<file path="config.mk">
export PLATFORM = ihp-sg13g2
export DESIGN_NAME = sw_sequence_player
export DESIGN_NICKNAME = d
export VERILOG_FILES = /design/src/rtl/sw_seq_pkg.sv /design/src/rtl/sw_code_mem.sv /design/src/rtl/sw_sequence_player.sv
export SDC_FILE = /design/constraint.sdc
export NUM_CORES = 1
export LEC_CHECK = 0
export BUFFER_PORTS_ARGS = -buffer_cell sg13g2_buf_2
export CAP_MARGIN = 40
export CORE_MARGIN = 18
export CORE_UTILIZATION = 55
export DETAILED_ROUTE_END_ITERATION = 8
export PLACE_DENSITY = 0.74
export SLEW_MARGIN = 10
export SYNTH_ARGS = -nofsm -noshare
export SYNTH_HDL_FRONTEND = slang
export SYNTH_SLANG_ARGS = --single-unit
</file>
<file path="constraint.sdc">
create_clock -name clk -period 1.35 [get_ports clk]
set_input_delay 0.2025 -clock clk [delete_from_list [all_inputs] [get_ports clk]]
set_output_delay 0.2025 -clock clk [all_outputs]
set_load 0.02 [all_outputs]
</file>
<file path="src/rtl/sw_seq_pkg.sv">
// Shared types and helpers for the switch-sequence player.
//   state_e    : player FSM states
//   SW_CODE_*  : 2-bit switch codes stored in code memory
//   sw_onehot  : code -> {SW4,SW3,SW2,SW1} one-hot drive
package sw_seq_pkg;

  typedef enum logic [1:0] {
    ST_IDLE = 2'd0,
    ST_HOLD = 2'd1,
    ST_GAP  = 2'd2,
    ST_DONE = 2'd3
  } state_e;

  localparam logic [1:0] SW_CODE_1 = 2'd0;
  localparam logic [1:0] SW_CODE_2 = 2'd1;
  localparam logic [1:0] SW_CODE_3 = 2'd2;
  localparam logic [1:0] SW_CODE_4 = 2'd3;

  function automatic logic [3:0] sw_onehot(input logic [1:0] code);
    return 4'b0001 << code;
  endfunction

endpackage

</file>
<file path="src/rtl/sw_code_mem.sv">
// Code memory for the sequence player: DEPTH x 2-bit register file.
// Synchronous write, asynchronous read. Deliberately has no reset so a
// stored unlock code survives a board reset.
//   clk      : clock
//   we_i     : write enable
//   waddr_i  : write address
//   wdata_i  : switch code to store
//   raddr_i  : read address
//   rdata_o  : switch code at raddr_i (combinational)
module sw_code_mem
  import sw_seq_pkg::*;
#(
  parameter int DEPTH = 8,
  parameter int AW    = 3
) (
  input  logic          clk,
  input  logic          we_i,
  input  logic [AW-1:0] waddr_i,
  input  logic [1:0]    wdata_i,
  input  logic [AW-1:0] raddr_i,
  output logic [1:0]    rdata_o
);

  logic [1:0] mem_q [DEPTH];

  always_ff @(posedge clk) begin
    if (we_i && (int'(waddr_i) < DEPTH)) mem_q[waddr_i] <= wdata_i;
  end

  assign rdata_o = (int'(raddr_i) < DEPTH) ? mem_q[raddr_i] : SW_CODE_1;

endmodule

</file>
<file path="src/rtl/sw_sequence_player.sv">
// Plays a stored sequence of switch codes as one-hot SW1..SW4 pulses:
// each step holds one switch for HOLD_CYCLES, then all switches low for
// GAP_CYCLES. Drives the switch inputs of the sequence lock directly.
//   clk, reset      : clock, synchronous active-high reset
//   load_en/idx/sw  : code memory write (only accepted while idle)
//   seq_len         : number of steps, sampled on accepted start
//   start, abort    : begin playback (idle only) / stop without done
//   SW1..SW4        : registered one-hot switch drive
//   busy, done      : not-idle flag, one-cycle completion pulse
//   step            : index of the step being played
module sw_sequence_player
  import sw_seq_pkg::*;
#(
  parameter int MAX_STEPS   = 8,
  parameter int HOLD_CYCLES = 4,
  parameter int GAP_CYCLES  = 2,
  localparam int IDXW = (MAX_STEPS > 1) ? $clog2(MAX_STEPS) : 1,
  localparam int LENW = $clog2(MAX_STEPS + 1)
) (
  input  logic            clk,
  input  logic            reset,
  input  logic            load_en,
  input  logic [IDXW-1:0] load_idx,
  input  logic [1:0]      load_sw,
  input  logic [LENW-1:0] seq_len,
  input  logic            start,
  input  logic            abort,
  output logic            SW1,
  output logic            SW2,
  output logic            SW3,
  output logic            SW4,
  output logic            busy,
  output logic            done,
  output logic [IDXW-1:0] step
);

  localparam int CNT_MAX = (HOLD_CYCLES > GAP_CYCLES) ? HOLD_CYCLES : GAP_CYCLES;
  localparam int CW      = $clog2(CNT_MAX + 1);
  localparam logic [CW-1:0]   HOLD_LAST = CW'(HOLD_CYCLES - 1);
  localparam logic [CW-1:0]   GAP_LAST  = CW'(GAP_CYCLES - 1);
  localparam logic [LENW-1:0] LEN_MAX   = LENW'(MAX_STEPS);

  state_e          state_q, state_d;
  logic [CW-1:0]   cnt_q, cnt_d;
  logic [IDXW-1:0] step_q, step_d;
  logic [LENW-1:0] len_q, len_d;
  logic [3:0]      sw_q, sw_d;
  logic            done_q, done_d;

  logic            mem_we;
  logic [IDXW-1:0] rd_addr;
  logic [1:0]      rd_code;
  logic [1:0]      first_code;

  // Writes are locked out during playback so the sequence can't change under us.
  assign mem_we  = load_en && (state_q == ST_IDLE);
  // From GAP we fetch the next step; from IDLE the first one.
  assign rd_addr = (state_q == ST_GAP) ? (step_q + IDXW'(1)) : '0;

  sw_code_mem #(.DEPTH(MAX_STEPS), .AW(IDXW)) u_mem (
    .clk     (clk),
    .we_i    (mem_we),
    .waddr_i (load_idx),
    .wdata_i (load_sw),
    .raddr_i (rd_addr),
    .rdata_o (rd_code)
  );

  // A same-cycle write to slot 0 must be what the first step plays.
  assign first_code = (mem_we && (load_idx == '0)) ? load_sw : rd_code;

  always_comb begin
    state_d = state_q;
    cnt_d   = cnt_q;
    step_d  = step_q;
    len_d   = len_q;
    sw_d    = sw_q;
    done_d  = 1'b0;
    unique case (state_q)
      ST_IDLE: begin
        sw_d = '0;
        if (start && !abort) begin
          step_d = '0;
          cnt_d  = '0;
          len_d  = (seq_len > LEN_MAX) ? LEN_MAX : seq_len;
          if (seq_len == '0) begin
            state_d = ST_DONE;
            done_d  = 1'b1;
          end else begin
            state_d = ST_HOLD;
            sw_d    = sw_onehot(first_code);
          end
        end
      end
      ST_HOLD: begin
        if (cnt_q == HOLD_LAST) begin
          state_d = ST_GAP;
          cnt_d   = '0;
          sw_d    = '0;
        end else begin
          cnt_d = cnt_q + CW'(1);
        end
      end
      ST_GAP: begin
        if (cnt_q == GAP_LAST) begin
          cnt_d = '0;
          if (LENW'(step_q) == len_q - LENW'(1)) begin
            state_d = ST_DONE;
            done_d  = 1'b1;
          end else begin
            state_d = ST_HOLD;
            step_d  = step_q + IDXW'(1);
            sw_d    = sw_onehot(rd_code);
          end
        end else begin
          cnt_d = cnt_q + CW'(1);
        end
      end
      ST_DONE: begin
        state_d = ST_IDLE;
        step_d  = '0;
      end
      default: state_d = ST_IDLE;
    endcase

    if (abort && (state_q != ST_IDLE)) begin
      state_d = ST_IDLE;
      step_d  = '0;
      cnt_d   = '0;
      sw_d    = '0;
      done_d  = 1'b0;
    end
  end

  always_ff @(posedge clk) begin
    if (reset) begin
      state_q <= ST_IDLE;
      cnt_q   <= '0;
      step_q  <= '0;
      len_q   <= '0;
      sw_q    <= '0;
      done_q  <= 1'b0;
    end else begin
      state_q <= state_d;
      cnt_q   <= cnt_d;
      step_q  <= step_d;
      len_q   <= len_d;
      sw_q    <= sw_d;
      done_q  <= done_d;
    end
  end

  assign SW1  = sw_q[0];
  assign SW2  = sw_q[1];
  assign SW3  = sw_q[2];
  assign SW4  = sw_q[3];
  assign busy = (state_q != ST_IDLE);
  assign done = done_q;
  assign step = step_q;

endmodule

</file>
# Yosys cells after proc, flatten, opt, wreduce, memory -nomap -nowiden
# Memories as Yosys holds them, arrays and structs flattened.
# Index checks and enable logic that the tools add are counted.
[word_totals]
reg_bits = 17
ramBits = 16
input_bits = 14
out_inout_bits = 9
wordCells = 69
memories = 1
[op_classes]
n_addsub = 3
order_cmp = 1
n_eq_ne = 10
shifts = 2
muxes = 29
reduce_logical = 17
[memory_table]
columns = ["memory", "depth", "width", "rd", "rd_clocked_by_memory_dff", "write_ports", "line_no", "source"]
rows = [
  ["u_mem.mem_q", 8, 2, 1, 0, 1, "sw_code_mem.sv:24", "logic [1:0] mem_q [DEPTH];"],
]
[ops]
columns = ["cell", "count"]
rows = [
  ["two-way mux 4 bit", 6],
  ["two-way mux 3 bit", 6],
  ["case mux 3 bit (3 select lines)", 2],
  ["two-way mux 2 bit", 6],
  ["case mux 4 bit (3 select lines)", 1],
  ["case mux 2 bit (4 select lines)", 1],
  ["AND reduction 4 bit", 2],
  ["<< shifter 1 x 2 -> 4 bit, first input constant", 2],
  ["adder 3 x 1 -> 3 bit, second input constant", 2],
  ["two-way mux 1 bit", 6],
  ["nonzero test 3 bit", 2],
  ["== test 2 bit, second input constant", 2],
  ["== test 3 x 4 -> 1 bit", 1],
  ["greater-than comparator 4 bit, second input constant", 1],
  ["logical AND 1 bit", 4],
  ["logical NOT 4 bit", 1],
  ["!= test 2 x 1 -> 1 bit, second input constant", 2],
  ["!= test 2 bit, second input constant", 2],
  ["AND reduction 2 bit", 2],
  ["subtractor 4 x 1 -> 4 bit, second input constant", 1],
  ["== test 3 x 1 -> 1 bit, second input constant", 1],
  ["== test 3 x 2 -> 1 bit, second input constant", 1],
  ["logical NOT 3 bit", 1],
  ["AND reduction 3 bit", 1],
  ["6 further kinds", 6],
]

# Depth between registers and ports, before layout
# Gate-level depths: netlist of the first run.
[depth]
word_depth = 8
depth_mapped = 10
depth_no_buf = 8

# Hierarchy
# Synthesis of the first run repeated with hierarchy kept, for this count alone.
[unflattened]
cells_unflattened = 220
area_unflattened_um2 = 3672.2
[modules_own_cells]
columns = ["mod", "n_inst", "cells_per_inst", "area_per_inst_um2", "seq_area_each_um2"]
rows = [
  ["sw_sequence_player", 1, 166, 2247.9, 832.8],
  ["sw_code_mem", 1, 54, 1424.3, 783.8],
]

# Worst setup path before layout of the first run
# OpenSTA, ideal clock, no wires.
[synth_timing]
kind = "register to register"
startpoint = "register step_q[2], in the netlist step[2]"
endpoint = "register sw_q[3]"
setup_time_ns = 0.122
arrival_time_ns = 1.141
t_required_ns = 1.228
setup_slack_ns = 0.086
path_stages_with_launch = 9
n_path_buf = 2
synth_period_minus_slack_ns = 1.264
cell_sequence = "dfrbpq_1 > buf_4 > buf_4 > mux2_1 > a221oi_1 > nand2_1 > o21ai_1 > mux2_1 > o21ai_1"
[synth_via]
elab_chain_len = 8
word_cells_on_any_way = 14
classes_between = "1 x add/sub; 2 x eq/ne; 2 x shift; 7 x mux; 1 x reduce/logical; 1 x memory"
[synth_lines]
columns = ["element", "line_no", "source"]
rows = [
  ["start, declared", "sw_sequence_player.sv:45", "logic [IDXW-1:0] step_q, step_d;"],
  ["start signal, assigned", "sw_sequence_player.sv:146", "step_q <= step_d;"],
  ["adder 3 x 1 -> 3 bit", "sw_sequence_player.sv:58", "assign rd_addr = (state_q == ST_GAP) ? (step_q + IDXW'(1)) : '0;"],
  ["two-way mux 3 bit", "sw_sequence_player.sv:58", ""],
  ["memory (8 x 2 bit)", "-", ""],
  ["two-way mux 2 bit", "sw_sequence_player.sv:70", "assign first_code = (mem_we && (load_idx == '0)) ? load_sw : rd_code;"],
  ["<< shifter 1 x 2 -> 4 bit", "sw_seq_pkg.sv:20", "return 4'b0001 << code;"],
  ["two-way mux 4 bit", "sw_sequence_player.sv:86", "if (seq_len == '0) begin"],
  ["two-way mux 4 bit", "sw_sequence_player.sv:82", "if (start && !abort) begin"],
  ["case mux 4 bit (3 select lines)", "sw_sequence_player.sv:79", "unique case (state_q)"],
  ["end signal, assigned", "sw_sequence_player.sv:148", "sw_q <= sw_d;"],
  ["end, declared", "sw_sequence_player.sv:47", "logic [3:0] sw_q, sw_d;"],
]
# Several ways; a longest one is shown, not always the timed one. The select of a mux whose other input is x is not followed.
# A chain may end at the register's enable or synchronous reset.

# Worst setup path in the final report of the first run
# Ends and elaborated chain as after synthesis.

==> results.json, run 1 <==
{
  "cts_hold_repair.buffers": 0,
  "area_growth_syn_to_layout_pct": 17.6,
  "slew_headroom_pct": 85.6,
  "synth_top_area_cell": "dfrbpq_1",
  "critical_path.startpoint_type": "flip-flop",
  "clkSinkCount": 33,
  "syn-instance-count": 240,
  "ctsHtreeMaxLevel": 3,
  "count_of_pins_on_the_block_boundary": 23,
  "power.sequential.fraction_pct": 63.5,
  "detailed_route_via_count": 1892,
  "layout_worst_path_cycle_share_pct": 95.3,
  "place_hpwl_um": 5190,
  "comb_power_share_pct": 16.4,
  "number_of_antenna_violations_at_the_first_check_in_global_routing": 0,
  "insertion_delay_ns": 0.22,
  "final-max-slew-violation-count": 0,
  "firstDrtPassIters": 4,
  "yosys_warning_total": 1,
  "peak_freq_ghz": 0.777,
  "clk_pin_slew_ns": 0.04,
  "final_design_area_no_fill_sq_um": 4420,
  "clk_root_buffer_cell": "buf_4",
  "timing.critical_path.to_type": "flip-flop",
  "p_clk_share_pct": 20.1,
  "grt_remaining_overflow": 0,
  "worst-path-max-fanout": 5,
  "route.metal3.wl_um": 3110,
  "detailroute.wirelength.metal4_um": 194,
  "die_height_um": 119,
  "tightest_slew_ns": 0.360,
  "power_per_standard_cell_area_nw_per_um2": 572,
  "ctsLongestPathBuffers": 2,
  "setup_viol": 0,
  "rows": 21,
  "rsz_0062_raised_after_global_routing": "yes",
  "place.port_buffers": 22,
  "antenna_violating_nets_post_route": 0,
  "clock_tree_from_tritoncts": "done",
  "synthesized_flop_and_latch_total": 33,
  "path_class": "flip-flop to flip-flop",
  "netlist-cell-type-count": 36,
  "layout_utilization_pct": 67.8,
  "drtIter0Drc": 60,
  "die_w_um": 119,
  "synthesis.area_per_instance_sq_um": 15.7,
  "remaining_drc_errors": 0,
  "synthTopCellsByArea": "dfrbpq_1 43%, mux2_1 7.2%, o21ai_1 6.3%, nand2_1 5.2%, a21oi_1 4.6%",
  "wirelength_metal2_um": 3430,
  "die_area_sq_um": 14100,
  "cap_viol_max_count": 0,
  "power_switching_share_pct": 21.4,
  "timing.final.hold_violations": 0,
  "power_switching_mw": 0.541,
  "worstPathRequired_ns": 1.44,
  "start_util_pct": 57.7,
  "vdd_ir_drop_max_mv": 8.17,
  "synth_area_sq_um": 3760,
  "avgRoutedWirePerCell_um": 21.0,
  "core-area_sq_um": 6520,
  "synth-seq-area-share_pct": 43.0,
  "worstPathArrival_ns": 1.38,
  "power_internal_mw": 1.99,
  "drive_above_1_share_pct": 15.8,
  "combined_global_route_utilization_of_all_metal_layers_pct": 6.92,
  "net_total_in_the_final_layout": 331,
  "antennaDiodeCount": 0,
  "layout_min_cycle_time_ns": 1.29,
  "grt_pass1_vias": 1894,
  "globalplace.congestion": 0.475,
  "totalWireLength_um": 6760,
  "via_per_inst": 5.88,
  "largest_net_degree_at_the_start_of_global_routing": 9,
  "fanout_violations": 0,
  "hold_path.class": "input pin to flip-flop",
  "final.setup_skew_ns": 0.00550,
  "cts_buffers": 9,
  "leakagePower_nw": 148,
  "tapCellCount": 0,
  "run_status": "finished, final reports clean",
  "yosysTopAreaCellShare_pct": 43.0,
  "placement.cell_area_sq_um": 4130,
  "first_pass_grt_wire_length_um": 10900
}
## final cells by class
class	instances	area [sq um]
inverter	11	67.1
clock buffer	9	131
timing repair buffer	46	426
clock inverter	7	38.1
tie	33	240
multi-input combinational	183	1900
sequential	33	1620
fill	349	2100
## path summary, 6_finish.rpt
kind	from	to	slack [ns]	cells after the start
hold reg to reg	u_mem.mem_q[2][1]$_DFFE_PP_	u_mem.mem_q[2][1]$_DFFE_PP_	0.29	2
hold / removal	reset	len_q[2]$_SDFFE_PP0P_	0.17	2
setup reg to reg	step[2]$_SDFFE_PP0P_	sw_q[3]$_SDFFE_PP0P_	0.06	9
setup / recovery	step[2]$_SDFFE_PP0P_	sw_q[3]$_SDFFE_PP0P_	0.06	9
## flip-flops by register name (all words and copies together), names as in the netlist
signal,cells
done,1
cnt_q,3
step,3
state_q,2
u_mem.mem_q,16
sw_q,4
len_q,4
## synthesized netlist by cell type
library cell	n
a21oi_2	1
inv_4	1
or4_1	1
tiehi	1
nand3_1	6
nor2_1	12
o21ai_1	26
buf_8	4
nor2_2	1
nand2b_1	10
a221oi_1	4
inv_1	10
buf_2	1
a21o_1	6
nand4_1	4
xor2_1	1
nor2b_1	10
a21oi_1	19
nand2_2	1
buf_1	3
mux2_1	15
a22oi_1	9
buf_4	4
dfrbpq_1	33
nor4_1	4
nand2_1	27
xnor2_1	2
and3_1	3
nor3_2	1
and2_1	7
nor4_2	1
or2_1	1
nand2b_2	2
or3_1	1
nand3b_1	3
nor3_1	5
## layout by cell type, fill, tap and decap left out, types with 2 or more instances in the layout
cell / count
and2_1: 6
and3_1: 3
nor2_1: 11
buf_1: 19
dfrbpq_1: 30
nand3_1: 6
tiehi: 33
buf_4: 9
nand2b_1: 10
a22oi_1: 9
inv_1: 16
nor3_1: 5
xnor2_1: 2
dfrbpq_2: 3
nand4_1: 4
nor4_1: 4
a21oi_1: 19
a21o_1: 6
nor2b_1: 9
nand2b_2: 2
nand2_1: 27
mux2_1: 15
nand3b_1: 3
a221oi_1: 4
o21ai_1: 26
nor2_2: 2
buf_8: 3
buf_2: 24
## timing repair
item / 4_1_cts / 5_1_grt
gates resized for setup: 0 / 15
setup endpoints to repair: 0 / 7
setup buffers: 0 / 8
## per-stage QoR
step                      setup WS (ns)  total power, mW  instances  hold slack (ns)  TNS [ns]
final                            0.0635             2.53        322            0.165         0
after global routing            -0.0350             2.65        322            0.161    -0.132
after CTS                       0.00136             2.52        314            0.160         0
after detailed placement         0.0160             2.01        298            0.286         0
after global placement           0.0224             2.00        298            0.281         0
after floorplan                  0.0864             1.90        272            0.255         0
## logic make-up after synthesis
group	share of synthesized area, %
buffers and inverters	6.61
AOI/OAI and AO/OA	17.4
muxes	7.24
DFF	43.0
and+or+nand+nor	24.4
other	0.193
xor gates and xnor gates	1.16
## power groups by stage
stage	clock network (mW)	logic, mW	registers, mW
floorplan	0	0.311	1.59
global placement	0	0.390	1.61
detailed placement	0	0.395	1.62
CTS	0.522	0.399	1.60
global route	0.571	0.463	1.62
finish	0.508	0.415	1.60
## per-layer routing
| metal | share of wire (%) | global-route usage, % |
|---|---|---|
| Metal2 | 51 | 16.8 |
| Metal5 | 0.27 | 0 |
| Metal4 | 2.9 | 0 |
| Metal3 | 46 | 11.5 |
## worst max-delay path, stage by stage, from the launching register on
cell and delay (ns):
dfrbpq_2 0.21, buf_8 0.09, nand2b_1 0.09, a21o_1 0.12
a221oi_1 0.19, nand2b_2 0.08, buf_1 0.08, nor3_1 0.14
a22oi_1 0.10, o21ai_1 0.05
(Power assumes the default switching activity.)
==> inputs of run 2 (changes only) <==
- PLACE_DENSITY: 0.74 -> unset
- PLACE_DENSITY_LB_ADDON: unset -> 0.3
==> run 2 against run 1 <==
Net effect: non-clock buffer count rose by 1; wire length rose by 3.5%; largest cell class unchanged; sequential cell count did not move; die area did not move.
==> results.json, run 2 (synthesis gave the netlist of run 1 again) <==
{
  "run_status": "finished, final reports clean",
  "clock_tree_from_tritoncts": "done",
  "regMostFlops": "u_mem.mem_q",
  "ctsLongestPathBuffers": 2,
  "count_of_pins_on_the_block_boundary": 23,
  "most_used_cells_in_the_layout_excluding_fill_and_tap_cells": "33 x tiehi, 29 x dfrbpq_1, 27 x nand2_1",
  "globalplace.congestion": 0.480,
  "avgRoutedWirePerCell_um": 21.7,
  "path_class": "flip-flop to flip-flop",
  "tapCellCount": 0,
  "via_per_inst": 5.87,
  "die_w_um": 119,
  "multi_input_comb_area_sq_um": 1910,
  "net_total_in_the_final_layout": 332,
  "firstDrtPassIters": 4,
  "grt_remaining_overflow": 0,
  "detailed_route_via_count": 1895,
  "layout_utilization_pct": 68.5,
  "final.setup_skew_ns": 0.00657,
  "slew_headroom_pct": 88.8,
  "clkSinkCount": 33,
  "grt_pass1_vias": 1796,
  "largest_register_ff_count": 16,
  "final_common_cell": "tiehi",
  "fanout_violations": 0,
  "remaining_drc_errors": 0,
  "die_height_um": 119,
  "area_growth_syn_to_layout_pct": 18.7,
  "final-seq-area_sq_um": 1620,
  "start_util_pct": 57.7,
  "insertion_delay_ns": 0.22,
  "layout_min_cycle_time_ns": 1.29,
  "final_design_area_no_fill_sq_um": 4460,
  "place.port_buffers": 22,
  "worstPathRequired_ns": 1.44,
  "critical_path.startpoint_type": "flip-flop",
  "rsz_0062_raised_after_global_routing": "yes",
  "cts_buffers": 9,
  "core-area_sq_um": 6520,
  "worst-path-max-fanout": 8,
  "clk_pin_slew_ns": 0.04,
  "power_per_standard_cell_area_nw_per_um2": 565,
  "detailroute.wirelength.metal4_um": 254,
  "timing.critical_path.to_type": "flip-flop",
  "die_area_sq_um": 14100,
  "peak_freq_ghz": 0.776,
  "fill_cells": 346,
  "leakagePower_nw": 145,
  "leading_registers_by_flop_count": "u_mem.mem_q: 16 flops, len_q: 4 flops, sw_q: 4 flops",
  "place_hpwl_um": 5300,
  "ctsHtreeMaxLevel": 3,
  "final-max-slew-violation-count": 0,
  "vdd_ir_drop_max_mv": 4.92,
  "drive_above_1_share_pct": 16.1,
  "hold_path.class": "input pin to flip-flop",
  "largest_net_degree_at_the_start_of_global_routing": 9,
  "layout_worst_path_cycle_share_pct": 95.5,
  "placement.cell_area_sq_um": 4170,
  "setup_viol": 0,
  "totalWireLength_um": 7000,
  "antenna_violating_nets_post_route": 0,
  "cap_viol_max_count": 0,
  "drtIter0Drc": 87,
  "wirelength_metal2_um": 3720,
  "first_pass_grt_wire_length_um": 10700,
  "worstPathArrival_ns": 1.37,
  "number_of_antenna_violations_at_the_first_check_in_global_routing": 0,
  "clk_root_buffer_cell": "buf_4",
  "setup_tns_ns": 0,
  "hold_ws_ns": 0.157,
  "rows": 21,
  "combined_global_route_utilization_of_all_metal_layers_pct": 7.01,
  "report.power.total_mw": 2.52,
  "antennaDiodeCount": 0,
  "timing.final.hold_violations": 0,
  "tightest_slew_ns": 0.280,
  "route.metal3.wl_um": 3020
}
[run 2: power by group]
group,internal [mW],total (mW),switching [mW]
registers,1.53,1.61,0.0717
clock network,0.259,0.507,0.247
logic,0.189,0.407,0.218
[run 2: cell type report]
| class | instances | area share (%) |
|---|---|---|
| clock buffers | 9 | 2.93 |
| clock inverters | 7 | 0.854 |
| inverters | 11 | 1.46 |
| multi-input cells | 183 | 42.9 |
| flip-flops and latches | 33 | 36.4 |
| tie cells | 33 | 5.37 |
| repair buffers | 47 | 10.1 |
[run 2: worst paths after layout]
kind	to	start	slack, ns	cells past startpoint
max	sw_q[0]$_SDFFE_PP0P_	step[2]$_SDFFE_PP0P_	0.06	8
min	len_q[2]$_SDFFE_PP0P_	reset	0.16	2
max reg2reg	sw_q[0]$_SDFFE_PP0P_	step[2]$_SDFFE_PP0P_	0.06	8
min reg2reg	u_mem.mem_q[7][1]$_DFFE_PP_	u_mem.mem_q[7][1]$_DFFE_PP_	0.30	2
[run 2: per-layer routing]
metal	share of wire [%]	vias to the layer above	track usage [%]
Metal1	-	996	-
Metal5	0	-	0
Metal4	3.6	0	0.237
Metal3	43	54	10.9
Metal2	53	845	17.8
[run 2: worst max-delay path: stages (launching register included)]
cell and delay (ns):
dfrbpq_2 0.22, buf_8 0.10, buf_16 0.07, mux2_1 0.15, a221oi_1 0.22, nand2_1 0.09
o21ai_1 0.07, o21ai_1 0.12, o21ai_1 0.12
[run 2: stage by stage]
step	setup WS, ns	cells
after floorplan	0.0864	272
after global placement	0.0105	300
after detailed placement	-0.0138	300
after CTS	0.0403	316
after global routing	-0.0277	323
final	0.0613	323
[run 2: repair_timing]
action,CTS,global route
setup buffers,0,7
pin swaps,0,4
hold buffers,0,0
gates resized for setup,1,13
setup endpoints to repair,2,5
==> inputs of run 3 (changes only) <==
- SETUP_SLACK_MARGIN: unset -> 0.15
==> run 3 against run 2 <==
Net effect: die area stayed put; combinational power rose by 7.9%; total power increased by 0.95%; sequential share of layout area down 1.3 points; critical path depth up 2; maximum frequency down 2.2%; clock power fell by 1%; global-route usage rose by 0.66 points; clock skew fell by 0.0024 ns; final area increased by 3.8%; sequential power about the same; count of clock-buffer cells in the layout unchanged; critical path type unchanged; largest power group unchanged.
==> results.json, run 3 (synthesis gave the netlist of run 1 again) <==
{
  "net_total_in_the_final_layout": 346,
  "grt_pass1_vias": 2019,
  "area_growth_syn_to_layout_pct": 23.2,
  "fill_cells": 321,
  "power_per_standard_cell_area_nw_per_um2": 549,
  "regMostFlops": "u_mem.mem_q",
  "hold_path.class": "input pin to flip-flop",
  "count_of_pins_on_the_block_boundary": 23,
  "drive_above_1_share_pct": 20.8,
  "most_used_cells_in_the_layout_excluding_fill_and_tap_cells": "33 x tiehi, 29 x dfrbpq_1, 29 x buf_2",
  "worstPathRequired_ns": 1.45,
  "timing.final.hold_violations": 0,
  "tightest_slew_ns": 0.350,
  "antenna_violating_nets_post_route": 0,
  "place_hpwl_um": 5390,
  "place.port_buffers": 22,
  "detailed_route_via_count": 2066,
  "number_of_antenna_violations_at_the_first_check_in_global_routing": 0,
  "die_area_sq_um": 14100,
  "ctsHtreeMaxLevel": 3,
  "totalWireLength_um": 7590,
  "tapCellCount": 0,
  "start_util_pct": 57.7,
  "combined_global_route_utilization_of_all_metal_layers_pct": 7.67,
  "clk_pin_slew_ns": 0.04,
  "largest_net_degree_at_the_start_of_global_routing": 9,
  "remaining_drc_errors": 0,
  "clock_tree_from_tritoncts": "done",
  "slew_headroom_pct": 86.0,
  "route.metal3.wl_um": 3190,
  "placement.cell_area_sq_um": 4120,
  "timing.rr.start": "step[0]$_SDFFE_PP0P_",
  "report.power.total_mw": 2.54,
  "drtIter0Drc": 159,
  "largest_register_ff_count": 16,
  "ff2ff_path_depth": 10,
  "leakagePower_nw": 141,
  "insertion_delay_ns": 0.22,
  "layout_min_cycle_time_ns": 1.32,
  "leading_registers_by_flop_count": "u_mem.mem_q: 16 flops, len_q: 4 flops, sw_q: 4 flops",
  "critical_path.startpoint_type": "flip-flop",
  "final_common_cell": "tiehi",
  "layout_worst_path_cycle_share_pct": 97.7,
  "final-max-slew-violation-count": 0,
  "hold_ws_ns": 0.159,
  "worst-path-max-fanout": 5,
  "timing.critical_path.to_type": "flip-flop",
  "run_status": "finished, final reports clean",
  "cap_viol_max_count": 0,
  "detailroute.wirelength.metal4_um": 544,
  "clkSinkCount": 33,
  "hold-path-cell-count": 2,
  "path_class": "flip-flop to flip-flop",
  "ctsLongestPathBuffers": 2,
  "die_height_um": 119,
  "avgRoutedWirePerCell_um": 22.5,
  "final_design_area_no_fill_sq_um": 4630,
  "peak_freq_ghz": 0.759,
  "clk_root_buffer_cell": "buf_4",
  "worstPathArrival_ns": 1.42,
  "die_w_um": 119,
  "antennaDiodeCount": 0,
  "rsz_0062_raised_after_global_routing": "yes",
  "core-area_sq_um": 6520,
  "setup_viol": 0,
  "wirelength_metal2_um": 3850,
  "firstDrtPassIters": 4,
  "hold_path.startpoint": "reset",
  "cts_buffers": 9,
  "first_pass_grt_wire_length_um": 11900,
  "rows": 21,
  "globalplace.congestion": 0.482,
  "final.setup_skew_ns": 0.00420,
  "vdd_ir_drop_max_mv": 6.83,
  "via_per_inst": 6.13,
  "grt_remaining_overflow": 0,
  "fanout_violations": 0,
  "worstSetupStartpoint": "step[0]$_SDFFE_PP0P_"
}
run 3: cell count changes in the layout (fill, tap and decap cells not counted), sizes merged:
cell  delta
buf     +14
run 3: power breakdown:
group / total [mW] / internal, mW / switching, mW
Clock: 0.502 / 0.259 / 0.242
Sequential: 1.60 / 1.53 / 0.0688
Combinational: 0.439 / 0.199 / 0.239
Total: 2.54 / 1.99 / 0.550
run 3: worst paths after layout:
check / to / slack, ns
min reg2reg: u_mem.mem_q[5][1]$_DFFE_PP_ / 0.30
max: sw_q[0]$_SDFFE_PP0P_ / 0.03
max reg2reg: sw_q[0]$_SDFFE_PP0P_ / 0.03
min: len_q[0]$_SDFFE_PP0P_ / 0.16
run 3: per-stage QoR:
step / cells / setup WS, ns / util (%) / setup TNS (ns)
2_1_floorplan: 272 / 0.146 / - / 0
3_3_place_gp: 297 / 0.0458 / 63.3 / 0
3_5_place_dp: 297 / -0.00561 / 63.3 / -0.00561
4_1_cts: 326 / 0.0675 / 67.9 / 0
5_1_grt: 337 / -0.0762 / 71.1 / -0.275
6_report: 337 / 0.0317 / 71.1 / 0
run 3: layout make-up:
class	instances	area, sq um	area share, %
clock buffer	9	131	2.82
clock inverter	7	38.1	0.823
inverter	11	72.6	1.57
multi-input combinational	183	1930	41.8
sequential	33	1620	35.1
tie	33	240	5.17
timing repair buffer	61	593	12.8
run 3: routing by layer:
metal | GRT usage (%) | vias up | part of all wire (%)
Metal5 | 0 | - | 0.066
Metal4 | 0.271 | 2 | 7.2
Metal1 | - | 1028 | -
Metal3 | 11.6 | 105 | 42
Metal2 | 19.9 | 931 | 51
run 3: critical path: stages, from the launching register on:
cell,delay (ns)
dfrbpq_2,0.21
buf_2,0.10
buf_1,0.07
nand2b_1,0.05
a21o_1,0.11
a221oi_1,0.19
buf_1,0.13
nor2b_1,0.04
nor3_1,0.16
a22oi_1,0.10
o21ai_1,0.05
run 3: repair_timing:
action,in CTS,in global routing
setup buffers,13,11
cloned,0,0
endpoints found under the setup margin,7,10
hold buffers,0,0
gates resized for setup,12,21
pin swaps,11,26
